## config.mk

```make
export PLATFORM = ihp-sg13g2
export DESIGN_NAME = usb3_pkt_tx
export DESIGN_NICKNAME = d
export VERILOG_FILES = /design/src/rtl/usb3_pkt_pkg.sv /design/src/rtl/usb3_tx_skid.sv /design/src/rtl/usb3_pkt_tx.sv
export SDC_FILE = /design/constraint.sdc
export NUM_CORES = 1
export LEC_CHECK = 0
export ABC_CLOCK_PERIOD_IN_PS = 4700
export BUFFER_PORTS_ARGS = -buffer_cell sg13g2_buf_2
export CAP_MARGIN = 20
export CORE_MARGIN = 22
export CORE_UTILIZATION = 40
export CTS_BUF_LIST = sg13g2_buf_2
export CTS_CLUSTER_SIZE = 8
export DETAILED_ROUTE_END_ITERATION = 7
export GPL_ROUTABILITY_DRIVEN = 0
export PLACE_DENSITY = 0.64
export SLEW_MARGIN = 20
export SYNTH_ARGS = -nofsm -noshare
export SYNTH_HDL_FRONTEND = slang
export SYNTH_SLANG_ARGS = --single-unit
```

## constraint.sdc

```tcl
create_clock -name wrclock -period 4.7 [get_ports wrclock]
set_input_delay 0.94 -clock wrclock [delete_from_list [all_inputs] [get_ports wrclock]]
set_output_delay 0.94 -clock wrclock [all_outputs]
set_load 0.02 [all_outputs]
```

## src/rtl/usb3_pkt_pkg.sv

```systemverilog
// Shared USB3 packet definitions: header marker, type codes, header layout and FSM encoding.
// Used by the transmit framer and the receive cache parser.
package usb3_pkt_pkg;

  localparam logic [31:0] HDR_MARK    = 32'hFF0000FF;
  localparam logic [15:0] TYPE_CODE_1 = 16'h0000;
  localparam logic [15:0] TYPE_CODE_2 = 16'h000A;
  localparam logic [15:0] TYPE_CODE_3 = 16'h0AAA;
  localparam logic [15:0] TYPE_CODE_4 = 16'hAAAA;
  localparam logic [15:0] TYPE_CODE_5 = 16'h00AA;

  typedef struct packed {
    logic [7:0]  mark_hi;
    logic [15:0] code;
    logic [7:0]  mark_lo;
  } usb3_hdr_t;

  typedef enum logic [2:0] {
    ST_IDLE    = 3'd0,
    ST_HDR     = 3'd1,
    ST_PAYLOAD = 3'd2,
    ST_TRAILER = 3'd3,
    ST_END     = 3'd4,
    ST_GAP     = 3'd5
  } pkt_state_e;

  function automatic logic type_valid(input logic [2:0] pack_type);
    return (pack_type >= 3'd1) && (pack_type <= 3'd5);
  endfunction

  function automatic logic [15:0] type_code(input logic [2:0] pack_type);
    case (pack_type)
      3'd1:    return TYPE_CODE_1;
      3'd2:    return TYPE_CODE_2;
      3'd3:    return TYPE_CODE_3;
      3'd4:    return TYPE_CODE_4;
      3'd5:    return TYPE_CODE_5;
      default: return 16'h0000;
    endcase
  endfunction

  function automatic logic [31:0] hdr_word(input logic [15:0] code);
    usb3_hdr_t h;
    h      = usb3_hdr_t'(HDR_MARK);
    h.code = code;
    return h;
  endfunction

endpackage

```

## src/rtl/usb3_tx_skid.sv

```systemverilog
// Two-entry skid with bypass: absorbs the cache RAM read latency and FX3 full-flag stalls.
// in_ready_c means a read issued this cycle (landing next cycle) is guaranteed a slot.
module usb3_tx_skid #(
  parameter int unsigned DATA_W = 32
) (
  input  logic              wrclock,
  input  logic              rst,
  input  logic              in_valid,
  input  logic [DATA_W-1:0] in_data,
  output logic              in_ready_c,
  output logic              out_valid_c,
  output logic [DATA_W-1:0] out_data_c,
  input  logic              out_ready
);

  logic [DATA_W-1:0] mem [2];
  logic              wr_ptr;
  logic              rd_ptr;
  logic [1:0]        count;
  logic              empty_c;
  logic              pop_c;
  logic              store_c;
  logic              deq_c;
  logic [1:0]        count_nxt_c;

  // Empty skid passes the RAM word straight through so the payload stays gapless
  assign empty_c     = (count == 2'd0);
  assign out_valid_c = !empty_c || in_valid;
  assign out_data_c  = empty_c ? in_data : mem[rd_ptr];
  assign pop_c       = out_valid_c && out_ready;
  assign store_c     = in_valid && !(empty_c && pop_c);
  assign deq_c       = pop_c && !empty_c;
  assign count_nxt_c = count + 2'(store_c) - 2'(deq_c);
  assign in_ready_c  = (count_nxt_c < 2'd2);

  always_ff @(posedge wrclock or posedge rst) begin
    if (rst) begin
      wr_ptr <= 1'b0;
      rd_ptr <= 1'b0;
      count  <= 2'd0;
    end else begin
      if (store_c) wr_ptr <= !wr_ptr;
      if (deq_c)   rd_ptr <= !rd_ptr;
      count <= count_nxt_c;
    end
  end

  always_ff @(posedge wrclock) begin
    if (store_c) mem[wr_ptr] <= in_data;
  end

endmodule

```

## src/rtl/usb3_pkt_tx.sv

```systemverilog
// FX3 slave-FIFO packet framer: header word, PKT_WORDS cache words, then PKTEND.
// Optional checksum trailer word enabled by USB3_TX_CSUM_EN.
module usb3_pkt_tx
  import usb3_pkt_pkg::*;
#(
  parameter int unsigned PKT_WORDS = 256,
  parameter int unsigned ADDR_W    = 8
) (
  input  logic              wrclock,
  input  logic              rst,
  input  logic              start,
  input  logic [2:0]        pack_type,
  output logic [ADDR_W-1:0] src_rdaddress,
  input  logic [31:0]       src_q,
  output logic [31:0]       USB3_DATA,
  output logic              USB3_SLWR_N,
  output logic              USB3_PKTEND_N,
  input  logic              USB3_FLAGB,
  output logic              busy,
  output logic              done,
  output logic              err
);

  localparam int unsigned       CNT_W     = ADDR_W + 1;
  localparam logic [CNT_W-1:0]  N_WORDS   = CNT_W'(PKT_WORDS);
  localparam logic [CNT_W-1:0]  LAST_IDX  = CNT_W'(PKT_WORDS - 1);
  localparam logic [ADDR_W-1:0] LAST_ADDR = ADDR_W'(PKT_WORDS - 1);

  pkt_state_e        state, state_nxt;
  logic              flagb_q;
  logic              rd_pend;
  logic [15:0]       hdr_code, code_nxt;
  logic [CNT_W-1:0]  fetch_cnt, fetch_nxt;
  logic [CNT_W-1:0]  wr_cnt, wr_nxt;
  logic [ADDR_W-1:0] addr_nxt;
  logic [31:0]       data_nxt;
  logic              slwr_n_nxt, pktend_n_nxt, busy_nxt, done_nxt, err_nxt;
  logic              issue_c, skid_ready_c, skid_valid_c, skid_out_ready_c;
  logic [31:0]       skid_data_c;
`ifdef USB3_TX_CSUM_EN
  logic [31:0]       csum, csum_nxt;
`endif

  // Reads are issued only when the skid can take the word one cycle later
  assign issue_c = ((state == ST_HDR) || (state == ST_PAYLOAD)) &&
                   (fetch_cnt != N_WORDS) && skid_ready_c;
  assign skid_out_ready_c = (state == ST_PAYLOAD) && flagb_q;

  usb3_tx_skid #(.DATA_W(32)) u_skid (
    .wrclock     (wrclock),
    .rst         (rst),
    .in_valid    (rd_pend),
    .in_data     (src_q),
    .in_ready_c  (skid_ready_c),
    .out_valid_c (skid_valid_c),
    .out_data_c  (skid_data_c),
    .out_ready   (skid_out_ready_c)
  );

  always_ff @(posedge wrclock or posedge rst) begin
    if (rst) state <= ST_IDLE;
    else     state <= state_nxt;
  end

  always_comb begin
    state_nxt    = state;
    code_nxt     = hdr_code;
    addr_nxt     = src_rdaddress;
    fetch_nxt    = fetch_cnt;
    wr_nxt       = wr_cnt;
    data_nxt     = USB3_DATA;
    slwr_n_nxt   = 1'b1;
    pktend_n_nxt = 1'b1;
    busy_nxt     = busy;
    done_nxt     = 1'b0;
    err_nxt      = 1'b0;
`ifdef USB3_TX_CSUM_EN
    csum_nxt     = csum;
`endif
    if (issue_c) begin
      fetch_nxt = fetch_cnt + CNT_W'(1);
      if (src_rdaddress != LAST_ADDR) addr_nxt = src_rdaddress + ADDR_W'(1);
    end
    case (state)
      ST_IDLE: begin
        if (start) begin
          if (type_valid(pack_type)) begin
            code_nxt  = type_code(pack_type);
            addr_nxt  = '0;
            fetch_nxt = '0;
            wr_nxt    = '0;
            busy_nxt  = 1'b1;
            state_nxt = ST_HDR;
`ifdef USB3_TX_CSUM_EN
            csum_nxt  = '0;
`endif
          end else begin
            err_nxt = 1'b1;
          end
        end
      end
      ST_HDR: begin
        if (flagb_q) begin
          data_nxt   = hdr_word(hdr_code);
          slwr_n_nxt = 1'b0;
          state_nxt  = ST_PAYLOAD;
        end
      end
      ST_PAYLOAD: begin
        if (skid_valid_c && flagb_q) begin
          data_nxt   = skid_data_c;
          slwr_n_nxt = 1'b0;
          wr_nxt     = wr_cnt + CNT_W'(1);
`ifdef USB3_TX_CSUM_EN
          csum_nxt   = csum + skid_data_c;
          if (wr_cnt == LAST_IDX) state_nxt = ST_TRAILER;
`else
          if (wr_cnt == LAST_IDX) state_nxt = ST_END;
`endif
        end
      end
`ifdef USB3_TX_CSUM_EN
      ST_TRAILER: begin
        if (flagb_q) begin
          data_nxt   = csum;
          slwr_n_nxt = 1'b0;
          state_nxt  = ST_END;
        end
      end
`endif
      ST_END: begin
        pktend_n_nxt = 1'b0;
        state_nxt    = ST_GAP;
      end
      ST_GAP: begin
        done_nxt  = 1'b1;
        busy_nxt  = 1'b0;
        state_nxt = ST_IDLE;
      end
      default: state_nxt = ST_IDLE;
    endcase
  end

  always_ff @(posedge wrclock or posedge rst) begin
    if (rst) begin
      flagb_q       <= 1'b0;
      rd_pend       <= 1'b0;
      hdr_code      <= '0;
      fetch_cnt     <= '0;
      wr_cnt        <= '0;
      src_rdaddress <= '0;
      USB3_DATA     <= '0;
      USB3_SLWR_N   <= 1'b1;
      USB3_PKTEND_N <= 1'b1;
      busy          <= 1'b0;
      done          <= 1'b0;
      err           <= 1'b0;
    end else begin
      flagb_q       <= USB3_FLAGB;
      rd_pend       <= issue_c;
      hdr_code      <= code_nxt;
      fetch_cnt     <= fetch_nxt;
      wr_cnt        <= wr_nxt;
      src_rdaddress <= addr_nxt;
      USB3_DATA     <= data_nxt;
      USB3_SLWR_N   <= slwr_n_nxt;
      USB3_PKTEND_N <= pktend_n_nxt;
      busy          <= busy_nxt;
      done          <= done_nxt;
      err           <= err_nxt;
    end
  end

`ifdef USB3_TX_CSUM_EN
  always_ff @(posedge wrclock or posedge rst) begin
    if (rst) csum <= '0;
    else     csum <= csum_nxt;
  end
`endif

endmodule
```

==> flow_metrics.py, run 1 <==
metrics = {
    "pwr": {
        "vdd_drop_max_uv": 2959,
        "pwr_density_cell_mw_per_mm2": 304.7,
        "sw_ratio_pct": 27.15,
        "seqPwrFrac_pct": 56.5,
        "power.internal_mw": 3.118,
        "combPwrFrac_pct": 31.5,
        "power_frac_clock_pct": 12.0,
        "total_switching_power_mw": 1.162,
        "p_leak_nw": 1113,
    },
    "logic_synthesis": {
        "synth_warnings": 1,
        "ys_top_cells_by_area": "dfrbpq_1 54%, mux2_1 18%, nor2_1 3.8%",
        "synth.largest_area_cell": "dfrbpq_1",
        "yosys.cell_count.top_type": "dfrbpq_1",
        "synth_seq_cells": 140,
        "post_synth_instance_area_mm2": 0.01263,
        "syn_avg_cell_area_um2": 20.25,
        "post-synth-top-area-fraction_pct": 54.29,
        "synth_top_cells_by_count": "140 x dfrbpq_1, 127 x mux2_1, 67 x nor2_1",
        "synth_sequential_area_ratio_pct": 54.29,
        "yosys.cell_types.count": 36,
        "synthesis.instances": 624,
        "dominantRegCellSynth": "dfrbpq_1",
    },
    "route": {
        "wl_metal3_um": 10860,
        "antenna_violating_nets_post_route": 0,
        "wl_metal4_um": 363,
        "finalWirelength_um": 23110,
        "routed-via-count": 5019,
        "detailedRoute.firstIterationViolations": 214,
        "avgRoutedWirePerCell_um": 27.62,
        "drtPass1Iterations": 4,
        "drc": 0,
        "post_drt_via_cell_ratio": 5.996,
        "wl_metal2_um": 11890,
        "maxUsedRoutingLayer": "Metal4",
    },
    "cts": {
        "post_cts.repair.setup_buffers": 0,
        "cts_max_path_buffers": 3,
        "cts_repair_resize_count": 0,
        "cts_num_sinks": 140,
        "cts_hold_repair.buffers": 0,
        "htree_levels": 5,
        "clk-insertion-delay-late_ns": 0.44,
        "cts.reportedPaths.clkPinSlew_ns": 0.06,
        "cts_root_buffer": "buf_2",
        "cts_tree": "built",
        "tritoncts.num_buffers": 49,
    },
    "layout": {
        "n_antenna_cell": 0,
        "postLayoutCellArea_mm2": 0.01405,
        "drive_gt1_share_pct": 16.97,
        "final_net_count": 866,
        "areaGrowthSynthToFinish_pct": 11.23,
        "fin_util_pct": 45.51,
    },
    "timing": {
        "setup_tns_ns": 0,
        "achievable-frequency_mhz": 476.2,
        "hold_violations": 0,
        "worstMarginPinSlew_ns": 0.4399,
        "fin_hold_ws_ns": 0.2925,
        "slew-limit-headroom_pct": 82.46,
        "drv_fanout": 1,
        "finClkSkew_ns": 0.02084,
        "final-setup-viol-count": 0,
        "drv_slew": 0,
        "min_period_over_period_pct": 44.68,
        "grt_setup_unrepaired": "false",
        "fin_crit_ns": 2.100,
    },
    "floorplanning": {
        "die-height_um": 221.7,
        "floorplan.core_area_mm2": 0.03088,
        "tap_cells": 0,
        "rows": 46,
        "die_area_mm2": 0.04916,
        "chipWidth_um": 221.7,
        "start_util_pct": 40.91,
        "ios": 84,
    },
    "critical_path": {
        "worstPathMaxFanout": 8,
        "timing.critical_path.to_type": "flop",
        "worst-setup-path-type": "flop to flop",
        "critical_path_arrival_ns": 2.42,
        "worst_setup_path_start_kind": "flop",
        "worst-endpoint-required_ns": 5.02,
    },
    "place": {
        "postPlaceCellArea_mm2": 0.01354,
        "port-buffer-count": 83,
        "dp_hpwl_um": 17490,
    },
    "grt": {
        "grt_start_max_net_pins": 17,
        "grtUsageTotal_pct": 6.411,
        "grt_antenna_before_repair": 0,
        "grt_first_pass_wirelength_um": 36180,
        "grt_pass1_vias": 5395,
        "grt_overflow_total": 0,
    },
    "run_status": {
        "violations": "max-fanout violations",
        "run_status": "finished, violations left",
    },
    "min_path": {
        "hp-class": "flop to flop",
    },
    "run": {
        "drv_cap": 0,
    },
}
-- cell usage in the layout, fill, tap and decap left out, drive strengths merged --
cell type	count
tiehi	64
and3	3
xor2	1
nand3b	5
or4	1
nand4	9
dfrbpq	140
a22oi	2
o21ai	37
nand2	24
a221oi	6
mux2	129
or3	6
inv	35
nand2b	9
buf	184
a21o	2
nor3	14
and4	4
a21oi	41
nor2	71
and2	15
xnor2	5
nor4	2
nand3	17
or2	7
nor2b	4
-- critical path: stages, from the launching register on --
cell and delay [ns]:
dfrbpq_1 0.28, and2_1 0.16, nand2_2 0.08, o21ai_1 0.19
or2_1 0.23, buf_1 0.25, buf_1 0.28, buf_1 0.29
mux2_1 0.22
-- state kept, by name, indices dropped and copies added (netlist names), 2 cells and up --
| register | count |
|---|---|
| fetch_cnt | 9 |
| u_skid.mem | 64 |
| state | 3 |
| u_skid.count | 2 |
| wr_cnt | 9 |
| USB3_DATA | 32 |
| src_rdaddress | 8 |
| hdr_code | 4 |
-- metrics by stage --
stage          cells  setup slack (ns)  power [mW]
4_1_cts          837             2.556       4.308
5_1_grt          837             2.372       4.523
3_3_place_gp     776             2.462       3.760
3_5_place_dp     776             2.384       3.800
6_report         837             2.600       4.282
2_1_floorplan    687             2.231       3.518
-- layer usage --
metal | GRT usage, % | up-vias
Metal1 | - | 2615
Metal2 | 15.19 | 2313
Metal3 | 10.82 | 91
Metal4 | 0.1186 | 0
Metal5 | 0 | -
-- layout make-up --
class                   instances  area [um2]
repair buffers                135        1130
tie cells                      64       464.5
clock inverters                12       65.32
multi-input cells             414        4959
flip-flops and latches        140        6858
fillers                      1858       16830
inverters                      23       130.6
clock buffers                  49       444.5
-- cells by family after synthesis --
kind of cell           count (synthesis)  synth area share [%]
AO/OA/AOI/OAI                         88                 6.706
XOR/XNOR                               6                0.6894
buffers and inverters                 69                 6.405
flip-flops                           140                 54.29
multiplexers                         129                 18.56
other                                  1               0.05745
AND/OR/NAND/NOR                      191                 13.30
-- power by group through the flow --
stage | Clock [mW] | Sequential (mW) | Combinational, mW
floorplan | 0 | 2.43 | 1.09
global placement | 0 | 2.43 | 1.33
detailed placement | 0 | 2.45 | 1.35
CTS | 0.521 | 2.42 | 1.36
global route | 0.577 | 2.46 | 1.49
finish | 0.513 | 2.42 | 1.35
-- worst paths after layout --
| check | slack (ns) | cells after the start | start | to |
|---|---|---|---|---|
| setup / recovery | 2.60 | 8 | flagb_q | u_skid.mem[1][14] |
| hold / removal | 0.29 | 2 | busy | busy |
| setup reg to reg | 2.60 | 8 | flagb_q | u_skid.mem[1][14] |
| hold reg to reg | 0.29 | 2 | busy | busy |
| max in group asynchronous | 2.83 | 7 | rst | busy |
| min in group asynchronous | 0.81 | 2 | rst | USB3_DATA[15] |
No activity file was read; power rests on OpenSTA's default activity.
==> run 2: changes to the inputs <==
--- a/config.mk
+++ b/config.mk
@@ -5,7 +5,7 @@
 export SDC_FILE = /design/constraint.sdc
 export NUM_CORES = 1
 export LEC_CHECK = 0
-export ABC_CLOCK_PERIOD_IN_PS = 4700
+export ABC_CLOCK_PERIOD_IN_PS = 1800
 export BUFFER_PORTS_ARGS = -buffer_cell sg13g2_buf_2
 export CAP_MARGIN = 20
 export CORE_MARGIN = 22
@@ -14,7 +14,7 @@
 export CTS_CLUSTER_SIZE = 8
 export DETAILED_ROUTE_END_ITERATION = 7
 export GPL_ROUTABILITY_DRIVEN = 0
-export PLACE_DENSITY = 0.64
+export PLACE_DENSITY = 0.67
 export SLEW_MARGIN = 20
 export SYNTH_ARGS = -nofsm -noshare
 export SYNTH_HDL_FRONTEND = slang
==> constraint.sdc (replaced) <==
create_clock -name wrclock -period 1.8 [get_ports wrclock]
set_input_delay 0.36 -clock wrclock [delete_from_list [all_inputs] [get_ports wrclock]]
set_output_delay 0.36 -clock wrclock [all_outputs]
set_load 0.02 [all_outputs]
==> flow_metrics.py, run 2 (same netlist as run 1, synthesis figures left out) <==
metrics = {
    "cts": {
        "clk-insertion-delay-late_ns": 0.44,
        "cts_num_sinks": 140,
        "post_cts.repair.setup_buffers": 0,
        "tritoncts.num_buffers": 49,
        "cts.reportedPaths.clkPinSlew_ns": 0.06,
        "htree_levels": 5,
        "cts_repair_resize_count": 0,
        "cts_root_buffer": "buf_2",
        "cts_tree": "built",
        "cts_max_path_buffers": 3,
    },
    "critical_path": {
        "critical_path.max_stage_delay_ns": 0.27,
        "critical_path.top_delay_family": "simple AND/OR/NAND/NOR gates",
        "worstPathMaxFanout": 8,
        "number_of_cells_traversed_by_the_worst_register_to_register_path": 6,
        "worst-endpoint-required_ns": 2.11,
        "worstPathBufferInverterCount": 1,
        "worst-setup-path-type": "flop to flop",
        "worst_setup_path_start_kind": "flop",
        "timing.critical_path.to_type": "flop",
        "cp_num_cells": 6,
        "crit_slowest_cell": "buf_1",
        "critical_path_arrival_ns": 1.91,
        "crit_path_cell_trace": "nor2_2 > nand2_2 > o21ai_1 > or2_1 > buf_1 > mux2_2",
    },
    "grt": {
        "most_used_routing_layer": "Metal2",
        "grt_overflow_total": 0,
        "grt_first_pass_wirelength_um": 33840,
        "grt_pass1_vias": 5184,
        "gr-usage-metal2_pct": 13.84,
        "grt_antenna_before_repair": 0,
        "grt_start_max_net_pins": 17,
        "grt_use_metal3_pct": 10.50,
        "grtUsageTotal_pct": 6.006,
        "grt_util_metal4_pct": 0.02737,
    },
    "floorplanning": {
        "ios": 84,
        "chipWidth_um": 221.7,
        "die_area_mm2": 0.04916,
        "rows": 46,
        "tap_cells": 0,
        "floorplan.core_area_mm2": 0.03088,
        "die-height_um": 221.7,
        "start_util_pct": 40.91,
    },
    "timing": {
        "grt_setup_unrepaired": "false",
        "setup_tns_ns": 0,
        "drv_slew": 0,
        "worst_slack_ns": 0.2083,
        "final-setup-viol-count": 0,
        "drv_fanout": 1,
        "fin_crit_ns": 1.592,
        "worstMarginPinSlew_ns": 0.2639,
        "fin_hold_ws_ns": 0.1266,
        "slew-limit-headroom_pct": 89.48,
        "min_period_over_period_pct": 88.43,
        "hold_violations": 0,
        "achievable-frequency_mhz": 628.3,
        "finClkSkew_ns": 0.02085,
    },
    "layout": {
        "regMostFlops": "u_skid.mem",
        "biggestRegsByFlops": "u_skid.mem: 64 flops, USB3_DATA: 32 flops",
        "drive_gt1_share_pct": 18.22,
        "areaGrowthSynthToFinish_pct": 12.18,
        "final_net_count": 874,
        "largest_reg_flops": 64,
        "filler_cell_count": 1845,
        "layout.cells.most_common_list": "140 x dfrbpq_1, 139 x buf_2, 127 x mux2_1",
        "n_antenna_cell": 0,
        "final_common_cell": "dfrbpq_1",
    },
    "route": {
        "detailedRoute.firstIterationViolations": 120,
        "drtPass1Iterations": 4,
        "routed-via-count": 4746,
        "finalWirelength_um": 21540,
        "post_drt_via_cell_ratio": 5.617,
        "avgRoutedWirePerCell_um": 25.49,
        "drc": 0,
        "antenna_violating_nets_post_route": 0,
    },
    "place": {
        "port-buffer-count": 83,
        "detailedPlace.worstSlack_ns": 0.2279,
        "dp_hpwl_um": 16260,
    },
    "pwr": {
        "vdd_drop_max_uv": 14580,
        "p_leak_nw": 1111,
        "pwr_density_cell_mw_per_mm2": 787.4,
    },
    "min_path": {
        "whs_path_depth": 2,
        "hp-class": "primary input to flop",
    },
    "run_status": {
        "run_status": "finished, violations left",
        "violations": "max-fanout violations",
    },
    "run": {
        "drv_cap": 0,
    },
}
run 2: cell count changes in the layout (fill, tap and decap cells not counted):
cell | before | now
dlygate4sd3_1 | 0 | 1
inv_1 | 34 | 33
buf_2 | 132 | 139
buf_4 | 0 | 3
buf_8 | 0 | 1
inv_2 | 0 | 1
buf_1 | 52 | 48
run 2: worst register-to-register path, delay by kind of cell, from the launching register on:
kind,cells,stage delay (ns)
DFF,1,0.26
and+or+nand+nor,3,0.52
muxes,1,0.23
AOI/OAI and AO/OA,1,0.19
buffers and inverters,1,0.27
run 2: final cells by class:
| type | instances | area (um2) | share of cell area, % |
|---|---|---|---|
| clock buffer | 49 | 444.5 | 3.137 |
| multi-input combinational | 414 | 4959 | 34.99 |
| tie | 64 | 464.5 | 3.277 |
| sequential | 140 | 6858 | 48.39 |
| clock inverter | 12 | 65.32 | 0.4609 |
| inverter | 23 | 132.5 | 0.9346 |
| timing repair buffer | 143 | 1248 | 8.808 |
run 2: per-layer routing:
layer / share of wire, % / vias up / wire, um
Metal1: - / 2630 / -
Metal2: 51 / 2078 / 10930
Metal3: 48 / 38 / 10360
Metal4: 1.1 / 0 / 244
Metal5: 0 / - / 0
run 2: per-stage QoR:
step                total power [mW]  cell area [um2]  util (%)  std cells
finish                         11.16            14170     45.89        845
global route                   11.79            14170     45.89        845
CTS                            11.24            14160     45.84        844
detailed placement             9.909            13650     44.19        783
global placement               9.854            13650     44.19        783
floorplan                      9.180            13090         -        687
run 2: path summary, 6_finish.rpt:
kind / end / from / slack (ns)
setup / recovery: u_skid.mem[1][0] / state[0] / 0.21
hold / removal: u_skid.mem[1][25] / src_q[25] / 0.13
setup reg to reg: u_skid.mem[1][0] / state[0] / 0.21
hold reg to reg: hdr_code[3] / hdr_code[3] / 0.30
max in group asynchronous: USB3_DATA[5] / rst / 1.11
min in group asynchronous: flagb_q / rst / 0.22
run 2: power breakdown:
part	internal [mW]	switching (mW)
clock network	0.555	0.782
registers	5.83	0.471
logic	1.82	1.70
run 2: what timing repair did:
| action | CTS | global route |
|---|---|---|
| endpoints found under the setup margin | 0 | 0 |
| endpoints found under the hold margin | 0 | 1 |
| hold buffers | 0 | 1 |
==> run 3: changes to the inputs <==
--- a/config.mk
+++ b/config.mk
@@ -5,7 +5,7 @@
 export SDC_FILE = /design/constraint.sdc
 export NUM_CORES = 1
 export LEC_CHECK = 0
-export ABC_CLOCK_PERIOD_IN_PS = 1800
+export ABC_CLOCK_PERIOD_IN_PS = 1700
 export BUFFER_PORTS_ARGS = -buffer_cell sg13g2_buf_2
 export CAP_MARGIN = 20
 export CORE_MARGIN = 22
@@ -14,7 +14,7 @@
 export CTS_CLUSTER_SIZE = 8
 export DETAILED_ROUTE_END_ITERATION = 7
 export GPL_ROUTABILITY_DRIVEN = 0
-export PLACE_DENSITY = 0.67
+export PLACE_DENSITY = 0.64
 export SLEW_MARGIN = 20
 export SYNTH_ARGS = -nofsm -noshare
 export SYNTH_HDL_FRONTEND = slang
==> constraint.sdc (replaced) <==
create_clock -name wrclock -period 1.7 [get_ports wrclock]
set_input_delay 0.34 -clock wrclock [delete_from_list [all_inputs] [get_ports wrclock]]
set_output_delay 0.34 -clock wrclock [all_outputs]
set_load 0.02 [all_outputs]
==> flow_metrics.py, run 3 (same netlist as run 1, synthesis figures left out) <==
metrics = {
    "route": {
        "drc": 0,
        "finalWirelength_um": 22780,
        "avgRoutedWirePerCell_um": 26.74,
        "drtPass1Iterations": 4,
        "routed-via-count": 4955,
        "post_drt_via_cell_ratio": 5.816,
        "antenna_violating_nets_post_route": 0,
        "detailedRoute.firstIterationViolations": 188,
    },
    "layout": {
        "multiInputGateArea_mm2": 0.004959,
        "largest_reg_flops": 64,
        "n_antenna_cell": 0,
        "biggestRegsByFlops": "u_skid.mem: 64 flops, USB3_DATA: 32 flops",
        "regMostFlops": "u_skid.mem",
        "final_net_count": 881,
        "area.sequential_mm2": 0.006858,
        "final_common_cell": "buf_2",
        "layout.cells.most_common_list": "141 x buf_2, 140 x dfrbpq_1, 127 x mux2_1",
        "filler_cell_count": 1831,
        "drive_gt1_share_pct": 18.54,
        "areaGrowthSynthToFinish_pct": 12.94,
    },
    "floorplanning": {
        "tap_cells": 0,
        "chipWidth_um": 221.7,
        "die_area_mm2": 0.04916,
        "start_util_pct": 40.91,
        "rows": 46,
        "ios": 84,
        "floorplan.core_area_mm2": 0.03088,
        "die-height_um": 221.7,
    },
    "timing": {
        "setup_tns_ns": 0,
        "drv_fanout": 1,
        "achievable-frequency_mhz": 649.3,
        "finClkSkew_ns": 0.01703,
        "final-setup-viol-count": 0,
        "fin_crit_ns": 1.540,
        "grt_setup_unrepaired": "false",
        "min_period_over_period_pct": 90.60,
        "slew-limit-headroom_pct": 89.00,
        "worstMarginPinSlew_ns": 0.2758,
        "hold_violations": 0,
        "drv_slew": 0,
    },
    "critical_path": {
        "critical_path_arrival_ns": 1.85,
        "worstPathMaxFanout": 8,
        "worst_setup_path_start_kind": "flop",
        "worst-endpoint-required_ns": 2.01,
        "timing.critical_path.to_type": "flop",
        "crit_slowest_cell": "buf_1",
        "critical_path.max_stage_delay_ns": 0.31,
        "crit_path_cell_trace": "or2_1 > o21ai_1 > nor2_2 > buf_1 > mux2_1",
        "worst-setup-path-type": "flop to flop",
    },
    "cts": {
        "cts_num_sinks": 140,
        "clk-insertion-delay-late_ns": 0.44,
        "htree_levels": 5,
        "cts_hold_repair.buffers": 1,
        "cts.reportedPaths.clkPinSlew_ns": 0.06,
        "cts_max_path_buffers": 3,
        "tritoncts.num_buffers": 49,
        "cts_root_buffer": "buf_2",
        "post_cts.repair.setup_buffers": 0,
        "cts_repair_resize_count": 0,
        "cts_tree": "built",
    },
    "grt": {
        "grtUsageTotal_pct": 6.329,
        "grt_start_max_net_pins": 17,
        "grt_pass1_vias": 5345,
        "grt_first_pass_wirelength_um": 35580,
        "grt_antenna_before_repair": 0,
        "grt_overflow_total": 0,
    },
    "pwr": {
        "p_leak_nw": 1104,
        "pwr_density_cell_mw_per_mm2": 835.5,
        "power_frac_clock_pct": 11.7,
        "vdd_drop_max_uv": 6144,
        "total_switching_power_mw": 3.177,
        "sw_ratio_pct": 26.65,
        "power.internal_mw": 8.743,
        "seqPwrFrac_pct": 56.1,
        "combPwrFrac_pct": 32.2,
        "power.total_mw": 11.92,
    },
    "place": {
        "dp_hpwl_um": 17650,
        "port-buffer-count": 83,
    },
    "min_path": {
        "hp-class": "primary input to flop",
    },
    "run_status": {
        "run_status": "finished, violations left",
        "violations": "max-fanout violations",
    },
    "run": {
        "drv_cap": 0,
    },
}
run 3: changes by cell type in the layout (fill, tap and decap cells not counted):
cell   change
buf_2      +2
buf_8      +3
buf_4      -1
buf_1      +3
run 3: final cells by class:
class | count | share of cell area [%]
Inverter | 23 | 0.9283
Clock buffer | 49 | 3.115
Sequential cell | 140 | 48.07
Multi-Input combinational cell | 414 | 34.75
Clock inverter | 12 | 0.4578
Tie cell | 64 | 3.255
Timing Repair Buffer | 150 | 9.423
run 3: power groups by stage:
stage                     Clock (mW)  Sequential [mW]  Combinational (mW)
after floorplan                    0             6.72                3.00
after global placement             0             6.72                3.78
after detailed placement           0             6.77                3.86
after CTS                       1.43             6.70                3.89
after global routing            1.60             6.78                4.24
final                           1.40             6.68                3.84
run 3: worst paths after layout:
path | start | cells after the start | endpoint | slack (ns)
worst max-delay path | u_skid.count[1] | 5 | u_skid.mem[0][15] | 0.16
worst min-delay path | src_q[18] | 2 | u_skid.mem[0][18] | 0.11
worst max register to register | u_skid.count[1] | 5 | u_skid.mem[0][15] | 0.16
worst min register to register | hdr_code[3] | 2 | hdr_code[3] | 0.29
max in group asynchronous | rst | 4 | busy | 1.04
min in group asynchronous | rst | 2 | u_skid.wr_ptr | 0.20
run 3: stage by stage:
step	util (%)	hold slack (ns)	std cells	area (um2)	worst slack [ns]
5_1_grt	46.20	0.03101	852	14270	0.03708
2_1_floorplan	-	0.2625	687	13090	0.4116
3_3_place_gp	44.50	0.2822	790	13740	0.1798
4_1_cts	46.20	0.08333	852	14270	0.1405
6_report	46.20	0.1081	852	14270	0.1599
3_5_place_dp	44.50	0.2830	790	13740	0.1576
run 3: critical path, delay by kind of cell (launching register included):
kind	cells	cell delay, ns
AND/OR/NAND/NOR	2	0.45
flip-flops	1	0.27
AO/OA/AOI/OAI	1	0.16
buffers and inverters	1	0.31
multiplexers	1	0.23
run 3: metal layers:
metal / global-route usage, % / routed length (um) / up-vias
Metal4: 0 / 237 / 2
Metal3: 10.51 / 10410 / 49
Metal1: - / - / 2640
Metal2: 15.33 / 12100 / 2264
Metal5: 0 / 29 / -
